## src/rtl/cam_udp_pkt_sched.sv

```systemverilog
// Packet scheduler from the camera FIFO to eth_udp: sizes and starts UDP packets,
// prepends an optional {frame, seq} header word and flushes partial packets on a quiet timeout.
module cam_udp_pkt_sched #(
  parameter int DATA_W    = 32,
  parameter int PKT_BYTES = 1280,
  parameter int USEDW_W   = 10,
  parameter int HDR_EN    = 1,
  parameter int BYTE_SWAP = 1,
  parameter int TIMEOUT   = 4096
) (
  input  logic               clk,
  input  logic               rst_n,
  input  logic               frame_start,
  input  logic [USEDW_W-1:0] fifo_usedw,
  input  logic               fifo_empty,
  input  logic [DATA_W-1:0]  fifo_q,
  output logic               fifo_rdreq,
  output logic               send_en,
  output logic [15:0]        send_data_num,
  input  logic               read_data_req,
  output logic [DATA_W-1:0]  send_data,
  input  logic               send_end,
  output logic [15:0]        frame_cnt,
  output logic [15:0]        pkt_seq,
  output logic               busy,
  output logic               underrun
);
  localparam int BPW   = DATA_W / 8;
  localparam int WPP   = PKT_BYTES / BPW;
  localparam int H     = (HDR_EN != 0) ? 1 : 0;
  localparam int TMR_W = $clog2(TIMEOUT + 1);

  typedef enum logic [2:0] {IDLE, START, HDR, PAY, WAIT_END} state_t;
  typedef enum logic [1:0] {SEL_HOLD, SEL_HDR, SEL_FIFO, SEL_ZERO} sel_t;

  state_t             state_q, state_d;
  sel_t               sel_q, sel_d;
  logic [TMR_W-1:0]   timer_q, timer_d;
  logic [15:0]        left_q, left_d;
  logic [15:0]        num_q, num_d;
  logic [15:0]        frame_q, frame_d;
  logic [15:0]        seq_q, seq_d;
  logic               pend_q, pend_d;
  logic               ur_q, ur_d;
  logic [DATA_W-1:0]  last_q, last_d;
  logic [DATA_W-1:0]  pay_word;
  logic [15:0]        n_sel;
  logic               usedw_nz, usedw_full, timeout_hit, pay_req;

  assign usedw_nz    = |fifo_usedw;
  assign usedw_full  = (32'(fifo_usedw) >= 32'(WPP));
  assign timeout_hit = (timer_q == TMR_W'(TIMEOUT - 1));
  assign n_sel       = usedw_full ? 16'(WPP) : 16'(fifo_usedw);

  generate
    if (BYTE_SWAP != 0) begin : g_swap
      for (genvar gi = 0; gi < BPW; gi++) begin : g_byte
        assign pay_word[8*gi +: 8] = fifo_q[DATA_W-8-8*gi +: 8];
      end
    end else begin : g_pass
      assign pay_word = fifo_q;
    end
  endgenerate

  always_ff @(posedge clk or negedge rst_n) begin
    if (!rst_n) begin
      state_q <= IDLE;
    end else begin
      state_q <= state_d;
    end
  end

  always_comb begin
    state_d = state_q;
    case (state_q)
      IDLE:     if (usedw_full || (usedw_nz && timeout_hit)) state_d = START;
      START:    state_d = (H == 1) ? HDR : PAY;
      HDR:      if (read_data_req) state_d = PAY;
      PAY:      if (read_data_req && left_q == 16'd1) state_d = WAIT_END;
      WAIT_END: if (send_end) state_d = IDLE;
      default:  state_d = IDLE;
    endcase
  end

  always_comb begin
    send_en    = (state_q == START);
    busy       = (state_q != IDLE);
    pay_req    = (state_q == PAY) && read_data_req && (left_q != 16'd0);
    fifo_rdreq = pay_req && !fifo_empty;
  end

  // Word select is registered so it lines up with the FIFO's one-cycle read latency.
  always_comb begin
    case (sel_q)
      SEL_HDR:  send_data = DATA_W'({frame_q, seq_q});
      SEL_FIFO: send_data = pay_word;
      SEL_ZERO: send_data = '0;
      default:  send_data = last_q;
    endcase
  end

  always_comb begin
    timer_d = (state_q == IDLE && state_d == IDLE && usedw_nz && !frame_start)
              ? timer_q + TMR_W'(1) : '0;
    left_d  = left_q;
    num_d   = num_q;
    frame_d = frame_q;
    seq_d   = seq_q;
    pend_d  = pend_q;
    ur_d    = ur_q;
    sel_d   = SEL_HOLD;
    last_d  = send_data;

    if (state_q == IDLE && state_d == START) begin
      left_d = n_sel;
      num_d  = 16'((32'(n_sel) + H) * BPW);
    end

    if (state_q == HDR && read_data_req) sel_d = SEL_HDR;

    // An underrun read still consumes a word slot so the announced length stays exact.
    if (pay_req) begin
      left_d = left_q - 16'd1;
      if (fifo_empty) begin
        sel_d = SEL_ZERO;
        ur_d  = 1'b1;
      end else begin
        sel_d = SEL_FIFO;
      end
    end

    if (state_q == IDLE) begin
      if (frame_start) begin
        frame_d = frame_q + 16'd1;
        seq_d   = 16'd0;
      end
    end else if (state_q == WAIT_END && send_end) begin
      if (pend_q || frame_start) begin
        frame_d = frame_q + 16'd1;
        seq_d   = 16'd0;
      end else begin
        seq_d   = seq_q + 16'd1;
      end
      pend_d = 1'b0;
    end else if (frame_start) begin
      pend_d = 1'b1;
    end
  end

  always_ff @(posedge clk or negedge rst_n) begin
    if (!rst_n) begin
      sel_q   <= SEL_HOLD;
      timer_q <= '0;
      left_q  <= '0;
      num_q   <= '0;
      frame_q <= '0;
      seq_q   <= '0;
      pend_q  <= 1'b0;
      ur_q    <= 1'b0;
      last_q  <= '0;
    end else begin
      sel_q   <= sel_d;
      timer_q <= timer_d;
      left_q  <= left_d;
      num_q   <= num_d;
      frame_q <= frame_d;
      seq_q   <= seq_d;
      pend_q  <= pend_d;
      ur_q    <= ur_d;
      last_q  <= last_d;
    end
  end

  assign send_data_num = num_q;
  assign frame_cnt     = frame_q;
  assign pkt_seq       = seq_q;
  assign underrun      = ur_q;

endmodule

```

## config.mk

```make
export PLATFORM = ihp-sg13g2
export DESIGN_NAME = cam_udp_pkt_sched
export DESIGN_NICKNAME = d
export VERILOG_FILES = /design/src/rtl/cam_udp_pkt_sched.sv
export SDC_FILE = /design/constraint.sdc
export NUM_CORES = 1
export LEC_CHECK = 0
export BUFFER_PORTS_ARGS = -buffer_cell sg13g2_buf_2
export CORE_ASPECT_RATIO = 0.8
export CORE_MARGIN = 20
export CORE_UTILIZATION = 59
export DETAILED_ROUTE_END_ITERATION = 7
export PLACE_DENSITY = 0.87
export SKIP_CTS_REPAIR_TIMING = 1
export SLEW_MARGIN = 40
export SYNTH_ARGS = -nofsm -noshare
export SYNTH_HDL_FRONTEND = slang
export SYNTH_SLANG_ARGS = --single-unit
export TNS_END_PERCENT = 100
```

## constraint.sdc

```tcl
create_clock -name clk -period 3.9 [get_ports clk]
set_input_delay 0.585 -clock clk [delete_from_list [all_inputs] [get_ports clk]]
set_output_delay 0.585 -clock clk [all_outputs]
set_load 0.01 [all_outputs]
```

# ---- Word-level counts from Yosys, hierarchy flattened
# Cells that the tools add are included.
# Widths: inputs -> output; s select.
dict set report totals {
  regBits 114
  in_bits 48
  output_inout_bits 84
  word_cells 79
}
dict set report classes {
  addsub 5
  magnitude_cmp 1
  eq_ne 11
  muxes 23
  bitwise 1
  n_reduce_logical 28
}
# cell n
set ops {}
lappend ops {{$mux 16} 10}
lappend ops {{$pmux 32 s3} 1}
lappend ops {{$add 16x1->16 const B} 2}
lappend ops {{$eq 16x1->1 const B} 1}
lappend ops {{$reduce_bool 16->1} 1}
lappend ops {{$sub 16x1->16 const B} 1}
lappend ops {{$pmux 3 s5} 1}
lappend ops {{$add 13x1->13 const B} 1}
lappend ops {{$eq 13x12->1 const B} 1}
lappend ops {{$mux 13} 1}
lappend ops {{$mux 3} 4}
lappend ops {{$add 10x1->11 const B} 1}
lappend ops {{$logic_and 1x1->1} 11}
lappend ops {{$ge 10x9->1 const B} 1}
lappend ops {{$mux 10} 1}
lappend ops {{$reduce_or 10->1} 1}
lappend ops {{$reduce_bool 2->1} 4}
lappend ops {{$eq 3x1->1 const B} 2}
lappend ops {{$eq 3x2->1 const B} 2}
lappend ops {{$logic_not 3->1} 2}
lappend ops {{$reduce_and 2->1} 3}
lappend ops {{$eq 2x2->1 const B} 2}
lappend ops {{$mux 1} 4}
lappend ops {{$eq 3x3->1 const B} 1}
lappend ops {{other kinds (8)} 10}

# ---- Longest topological paths before layout
# Gate-level depths: netlist of run 1.
dict set report logic_depth {
  word_depth 10
  ltp_mapped 8
  ltp_nobuf 6
}

# ---- Worst setup path after synthesis of run 1
# No wires, ideal clock.
dict set report synth_timing {
  kind {input -> output}
  startpoint {in read_data_req}
  endpoint {out fifo_rdreq}
  arrival_ns 1.080
  t_required_ns 3.315
  setup_slack_ns 2.235
  cell_stages 5
  path_buffers 1
  cell_sequence {inv_1 > nor3_2 > nand2_2 > buf_2 > nor2_1}
}
dict set report synth_via {
  elab_chain_cells 3
}
# item line
set synth_rtl {}
lappend synth_rtl {{start, declared} 20} ;# input logic read_data_req,
lappend synth_rtl {{$logic_and 1x1->1 (2 in a row)} 88} ;# pay_req = (state_q == PAY) && read_data_req && (left_q != 16'd0);
lappend synth_rtl {{$logic_and 1x1->1} 89} ;# fifo_rdreq = pay_req && !fifo_empty;
lappend synth_rtl {{end, declared} 17} ;# output logic fifo_rdreq,
# Every way passes these cells.

# ---- Worst setup path after layout of run 1
dict set report layout_timing {
  startpoint {reg sel_q[1]}
  endpoint {out send_data[23]}
}
dict set report layout_via {
  elab_chain_cells 2
  word_cells_on_any_way 4
  cone_classes {eq/ne: 3; mux: 1}
}
# item line
set layout_rtl {}
lappend layout_rtl {{start, declared} 37} ;# sel_t sel_q, sel_d;
lappend layout_rtl {{start signal, assigned} 162} ;# sel_q <= sel_d;
lappend layout_rtl {{$eq 2x2->1 or $eq 2x1->1 (tied branches)} 94} ;# case (sel_q)
lappend layout_rtl {{$pmux 32 s3 (*)} 94}
lappend layout_rtl {{end, declared} 21} ;# output logic [DATA_W-1:0] send_data,
# Every way passes the cells marked *; elsewhere a longest branch is shown, timed or not.

==> results of run 1 <==
[logic make-up after synthesis]
family,after synthesis,synth area share (%)
AOI/OAI and AO/OA,116,10.89
xor gates and xnor gates,44,6.266
buffers and inverters,85,6.711
DFF,109,52.39
muxes,8,1.424
other,1,0.07120
and+or+nand+nor,254,22.25
[synth_stat cells, drive strengths merged (13+ instances only)]
| cell type | n | area, µm² |
|---|---|---|
| a21oi | 46 | 417.3 |
| nand4 | 15 | 163.3 |
| dfrbpq | 109 | 5340 |
| nor4 | 15 | 185.1 |
| xor2 | 16 | 232.2 |
| o21ai | 55 | 499.0 |
| nor2 | 40 | 290.3 |
| buf | 54 | 509.8 |
| nor3 | 13 | 125.2 |
| inv | 31 | 174.2 |
| nand3 | 23 | 208.7 |
| nand2 | 68 | 497.1 |
| xnor2 | 28 | 406.4 |
| nor2b | 37 | 335.7 |
[layer usage]
metal / wire [µm] / vias to the layer above
Metal1: - / 2448
Metal2: 10860 / 2264
Metal3: 9848 / 129
Metal4: 649 / 2
Metal5: 25 / -
[per-stage QoR]
stage / hold WS (ns) / worst slack [ns]
global placement: 0.2615 / 2.050
detailed placement: 0.2648 / 2.022
global route: 0.2847 / 1.577
CTS: 0.2728 / 1.727
floorplan: 0.2463 / 2.235
finish: 0.2735 / 1.721
[area by class of cell]
class                      count  share of cell area [%]
clock buffer                  17                   6.247
clock inverter                 3                  0.1361
inverter                      31                   1.452
multi-input combinational    422                   34.70
sequential                   109                   44.52
tie                            7                  0.4235
timing repair buffer         176                   12.52
[worst paths after layout]
| path | endpoint | slack (ns) |
|---|---|---|
| setup / recovery | send_data[23] | 1.72 |
| hold / removal | left_q[15]$_DFFE_PN0P_ | 0.27 |
| setup reg to reg | left_q[2]$_DFFE_PN0P_ | 2.09 |
| hold reg to reg | left_q[15]$_DFFE_PN0P_ | 0.27 |
| max in group asynchronous | timer_q[7]$_DFF_PN0_ | 2.41 |
| min in group asynchronous | left_q[12]$_DFFE_PN0P_ | 0.53 |
[power breakdown]
part / internal, mW / switching (mW)
Sequential: 1.57 / 0.0273
Combinational: 0.0826 / 0.107
Clock: 0.616 / 0.315
Total: 2.26 / 0.449
[tightest hold or removal path, cell delays in order, from the launching register on]
cell	delay [ns]
sg13g2_dfrbpq_1	0.18
sg13g2_inv_1	0.03
sg13g2_a21oi_1	0.03
[state kept, by name (all words and copies together), names as in the netlist]
register and cells:
frame_cnt 16, last_q 32, left_q 16, pend_q 1
pkt_seq 16, sel_q 2, send_data_num 9, state_q 3
timer_q 13, underrun 1
==> flow_summary.json, run 1 <==
{
  "detailedRoute.firstIterationViolations": 325,
  "drc_errors": 0,
  "dominantRegCellSynth": "sg13g2_dfrbpq_1",
  "finalNetCount": 812,
  "maximum_number_of_pins_on_one_net_before_global_route_repair": 17,
  "fanout_violations": 1,
  "start_point_of_the_critical_path": "sel_q[1]$_DFF_PN0_",
  "unrepaired_setup_endpoints_after_global_routing": "no",
  "clock_skew_ns": 0.01086,
  "detailedRoute.firstPassIterationCount": 4,
  "worstSetupPathDepth": 7,
  "static-leakage-power_nw": 376.3,
  "finalSetupViolCount": 0,
  "count_of_nets_left_with_antenna_violations_after_detail_routing": 0,
  "layout_commonest_cell": "sg13g2_buf_2",
  "overflow": 0,
  "critical_path.cell_chain": "buf_1 -> buf_1 -> buf_1 -> buf_1 -> a21oi_1 -> o21ai_1 -> buf_2",
  "stdcell_count": 765,
  "routed-via-count": 4843,
  "critical_path.top_delay_family": "buffers and inverters",
  "clk-insertion-delay-late_ns": 0.30,
  "worstHoldPathCells": 2,
  "finalCoreUtilization_pct": 72.25,
  "layout-area-overhead-vs-synth_pct": 17.68,
  "insertedDiodeCount": 0,
  "synth_cell_area_um2": 10190,
  "achievable-frequency_mhz": 458.9,
  "clk_sink_count": 109,
  "worst_min_delay_path_startpoint": "left_q[15]$_DFFE_PN0P_",
  "worst_slew_pin_slew_ns": 0.4159,
  "path_buf_inv": 5,
  "fill_cell_count": 698,
  "die_span_y_um": 157.6,
  "final-seq-area_um2": 5340,
  "metal4_usage_pct": 0.2171,
  "synth.yosys.warnings": 1,
  "cts.root.buffer_cell": "sg13g2_buf_8",
  "layout_worst_path_cycle_share_pct": 55.87,
  "critPathLaunchType": "flip-flop",
  "vias_per_cell": 6.331,
  "multiInputGateArea_um2": 4162,
  "r2r_depth": 7,
  "top_level_ports": 132,
  "netlist_instances": 617,
  "gp_congestion": 0.5310,
  "layout_cell_share_with_drive_strength_beyond_1_pct": 19.08,
  "arrival_worst_endpoint_ns": 1.59,
  "dp_hpwl_mm": 16.25,
  "grt_use_total_pct": 9.709,
  "worstReg2RegStart": "timer_q[0]$_DFF_PN0_",
  "finalInstanceArea_um2": 12000,
  "antenna_found_initial": 0,
  "gr-usage-metal3_pct": 15.21,
  "number_of_hold_slack_violations_in_the_final_timing_report": 0,
  "slowest_delay_ns": 0.26,
  "crit_type": "flip-flop to output port",
  "yosys_register_bits": 109,
  "setup.worst_path.end_class": "output port",
  "taps": 0,
  "htree_levels": 4,
  "final-max-slew-violation-count": 0,
  "die_width_um": 187.0,
  "pwr_density_cell_nw_per_um2": 226.3,
  "ys_types": 35,
  "tritoncts_clock_tree": "done",
  "clk_pin_slew_worst_paths_ns": 0.03,
  "cts_inserted_buffers": 17,
  "timing.setup.tns_ns": 0,
  "grt_busiest_layer": "Metal2",
  "routed_wl_mm": 21.38,
  "rows": 30,
  "fin_total_pwr_mw": 2.714,
  "failed_checks": "fanout limit",
  "io_buffer_count": 124,
  "placement.cell_area_um2": 11230,
  "floorplan.die_area_um2": 29460,
  "most-common-layout-cells": "sg13g2_buf_2, sg13g2_dfrbpq_1, sg13g2_nand2_1",
  "detail_route.wl_per_cell_um": 27.95,
  "maxCapViolations": 0,
  "synth.yosys.seq_area_share_pct": 52.39,
  "globalRoutemetal2Util_pct": 24.48,
  "place_inst": 745,
  "timing.hold.worst.class": "flip-flop to flip-flop",
  "worst_slew_margin_rel_pct": 83.41,
  "critical_path.max_fanout": 8,
  "starting_utilization_of_the_core_area_pct": 61.40,
  "grt_first_pass_wirelength_mm": 32.96,
  "power.ir.vdd_worst_mv": 1.587,
  "vias_in_the_first_global_route": 4917,
  "status": "complete, but fails checks",
  "period_needed_ns": 2.179,
  "timing.critical_path.slowest_stage_cell": "sg13g2_dfrbpq_1",
  "max-clock-path-buffers": 2,
  "post_synth.cell_area_avg_um2": 16.52,
  "crit_path_frequent_cell": "sg13g2_buf_1",
  "core_um2": 16600,
  "required_time_of_the_critical_path_ns": 3.31
}
(Power assumes the default switching activity.)
==> run 2, diff against run 1 <==
- CORE_UTILIZATION: 59 -> 55
- PLACE_DENSITY: 0.87 -> 0.82
- clock period: 3.9 -> 2.1 ns (I/O delays scaled with it)
==> run 2 against run 1 <==
The flow still finishes with violations (fanout limit). Worst hold slack worse by 0.041 ns. Sequential share of layout area decreased by 0.13 points. Power rose by 85%. Critical endpoint is now send_data[8]. Die area up 5.5%.
==> flow_summary.json, run 2 (synthesized netlist as in run 1, its figures left out) <==
{
  "status": "complete, but fails checks",
  "failed_checks": "fanout limit",
  "wl_metal4_um": 497,
  "critical_path.top_delay_family": "simple AND/OR/NAND/NOR gates",
  "taps": 0,
  "rows": 31,
  "critical_path.max_fanout": 8,
  "critPathLaunchType": "flip-flop",
  "power.ir.vdd_worst_mv": 7.630,
  "finalNetCount": 817,
  "path_buf_inv": 2,
  "vias_per_cell": 6.136,
  "worst_slew_margin_rel_pct": 83.67,
  "arrival_worst_endpoint_ns": 1.52,
  "topRoutingLayerUsed": "Metal4",
  "worstReg2RegStart": "timer_q[0]$_DFF_PN0_",
  "worst_min_delay_path_startpoint": "read_data_req",
  "starting_utilization_of_the_core_area_pct": 57.35,
  "crit_type": "flip-flop to output port",
  "grt_use_total_pct": 8.802,
  "static-leakage-power_nw": 439.7,
  "final-max-slew-violation-count": 0,
  "finalSetupViolCount": 0,
  "routed_wl_mm": 20.37,
  "cts.root.buffer_cell": "sg13g2_buf_8",
  "insertedDiodeCount": 0,
  "clk-insertion-delay-late_ns": 0.30,
  "gp_congestion": 0.5261,
  "period_needed_ns": 1.833,
  "metal3WireLength_mm": 9.294,
  "wirelength_metal2_mm": 10.58,
  "pwr_density_cell_nw_per_um2": 417.0,
  "number_of_hold_slack_violations_in_the_final_timing_report": 0,
  "die_span_y_um": 161.8,
  "die_width_um": 192.2,
  "floorplan.die_area_um2": 31090,
  "clock_skew_ns": 0.01382,
  "start_point_of_the_critical_path": "sel_q[0]$_DFF_PN0_",
  "achievable-frequency_mhz": 545.7,
  "core_um2": 17770,
  "io_buffer_count": 124,
  "layout_cell_share_with_drive_strength_beyond_1_pct": 18.96,
  "clk_sink_count": 109,
  "finalInstanceArea_um2": 12030,
  "critical_path.cell_chain": "nor2b_1 -> buf_1 -> nand2_1 -> o21ai_1 -> buf_2",
  "drc_errors": 0,
  "clk_pin_slew_worst_paths_ns": 0.03,
  "worst_slew_pin_slew_ns": 0.4094,
  "most-common-layout-cells": "sg13g2_buf_2, sg13g2_dfrbpq_1, sg13g2_nand2_1",
  "layout_commonest_cell": "sg13g2_buf_2",
  "timing.setup.tns_ns": 0,
  "tritoncts_clock_tree": "done",
  "cts_inserted_buffers": 17,
  "detail_route.wl_per_cell_um": 26.46,
  "count_of_nets_left_with_antenna_violations_after_detail_routing": 0,
  "placement.cell_area_um2": 11270,
  "slowest_delay_ns": 0.40,
  "dp_hpwl_mm": 15.67,
  "detailedRoute.firstPassIterationCount": 4,
  "overflow": 0,
  "maxCapViolations": 0,
  "antenna_found_initial": 0,
  "largest_register_ffs": 32,
  "max-clock-path-buffers": 2,
  "routed-via-count": 4725,
  "largest_register": "last_q",
  "top_level_ports": 132,
  "required_time_of_the_critical_path_ns": 1.78,
  "fanout_violations": 1,
  "vias_in_the_first_global_route": 4768,
  "layout_worst_path_cycle_share_pct": 87.26,
  "grt_first_pass_wirelength_mm": 31.72,
  "setup.worst_path.end_class": "output port",
  "timing.critical_path.slowest_stage_cell": "sg13g2_nor2b_1",
  "timing.hold.worst.class": "input port to flip-flop",
  "htree_levels": 4,
  "detailedRoute.firstIterationViolations": 250,
  "unrepaired_setup_endpoints_after_global_routing": "no",
  "layout-area-overhead-vs-synth_pct": 18.03,
  "maximum_number_of_pins_on_one_net_before_global_route_repair": 17
}
run 2: cell types whose count changed in the layout (fill, tap and decap cells not counted):
cell,previous run,this run
sg13g2_buf_1,52,57
run 2: worst register-to-register path, stage by stage (launching register included):
cell	delay (ns)
sg13g2_dfrbpq_1	0.23
sg13g2_nand4_1	0.17
sg13g2_or4_1	0.28
sg13g2_a221oi_1	0.34
sg13g2_buf_1	0.16
sg13g2_buf_1	0.15
sg13g2_o21ai_1	0.09
sg13g2_a221oi_1	0.14
run 2: power by group:
| group | switching, mW | total (mW) | internal [mW] |
|---|---|---|---|
| sequential | 0.0517 | 2.96 | 2.91 |
| clock | 0.565 | 1.71 | 1.14 |
| combinational | 0.194 | 0.348 | 0.154 |
| total | 0.810 | 5.02 | 4.21 |
run 2: routing by layer:
metal	GRT usage [%]	vias to the layer above
Metal1	-	2459
Metal2	21.80	2180
Metal3	14.23	86
Metal4	0	0
Metal5	0	-
run 2: path summary, 6_finish.rpt:
path | end | slack [ns] | cells after the start
max in group asynchronous | pkt_seq[4]$_DFFE_PN0P_ | 1.24 | 4
min | sel_q[0]$_DFF_PN0_ | 0.23 | 3
max | send_data[8] | 0.27 | 5
min in group asynchronous | send_data_num[2]$_DFFE_PN0P_ | 0.38 | 2
max reg2reg | left_q[1]$_DFFE_PN0P_ | 0.40 | 7
min reg2reg | left_q[15]$_DFFE_PN0P_ | 0.27 | 2
run 2: stage by stage:
stage,hold WS [ns],std cells,utilization (%),setup slack (ns),power (mW)
final,0.2323,770,67.69,0.2675,5.017
after global routing,0.2321,770,67.69,0.06404,5.151
after CTS,0.2204,770,67.69,0.2328,5.042
after detailed placement,0.2628,750,63.38,0.4201,3.325
after global placement,0.2595,750,63.38,0.4722,3.308
after floorplan,0.2463,623,-,0.8081,3.160
run 2: final cells by class:
type | count | area (µm²)
Fill cell | 825 | 5743
Sequential cell | 109 | 5340
Clock inverter | 3 | 16.33
Timing Repair Buffer | 181 | 1539
Tie cell | 7 | 50.80
Multi-Input combinational cell | 422 | 4162
Inverter | 31 | 174.2
Clock buffer | 17 | 749.3
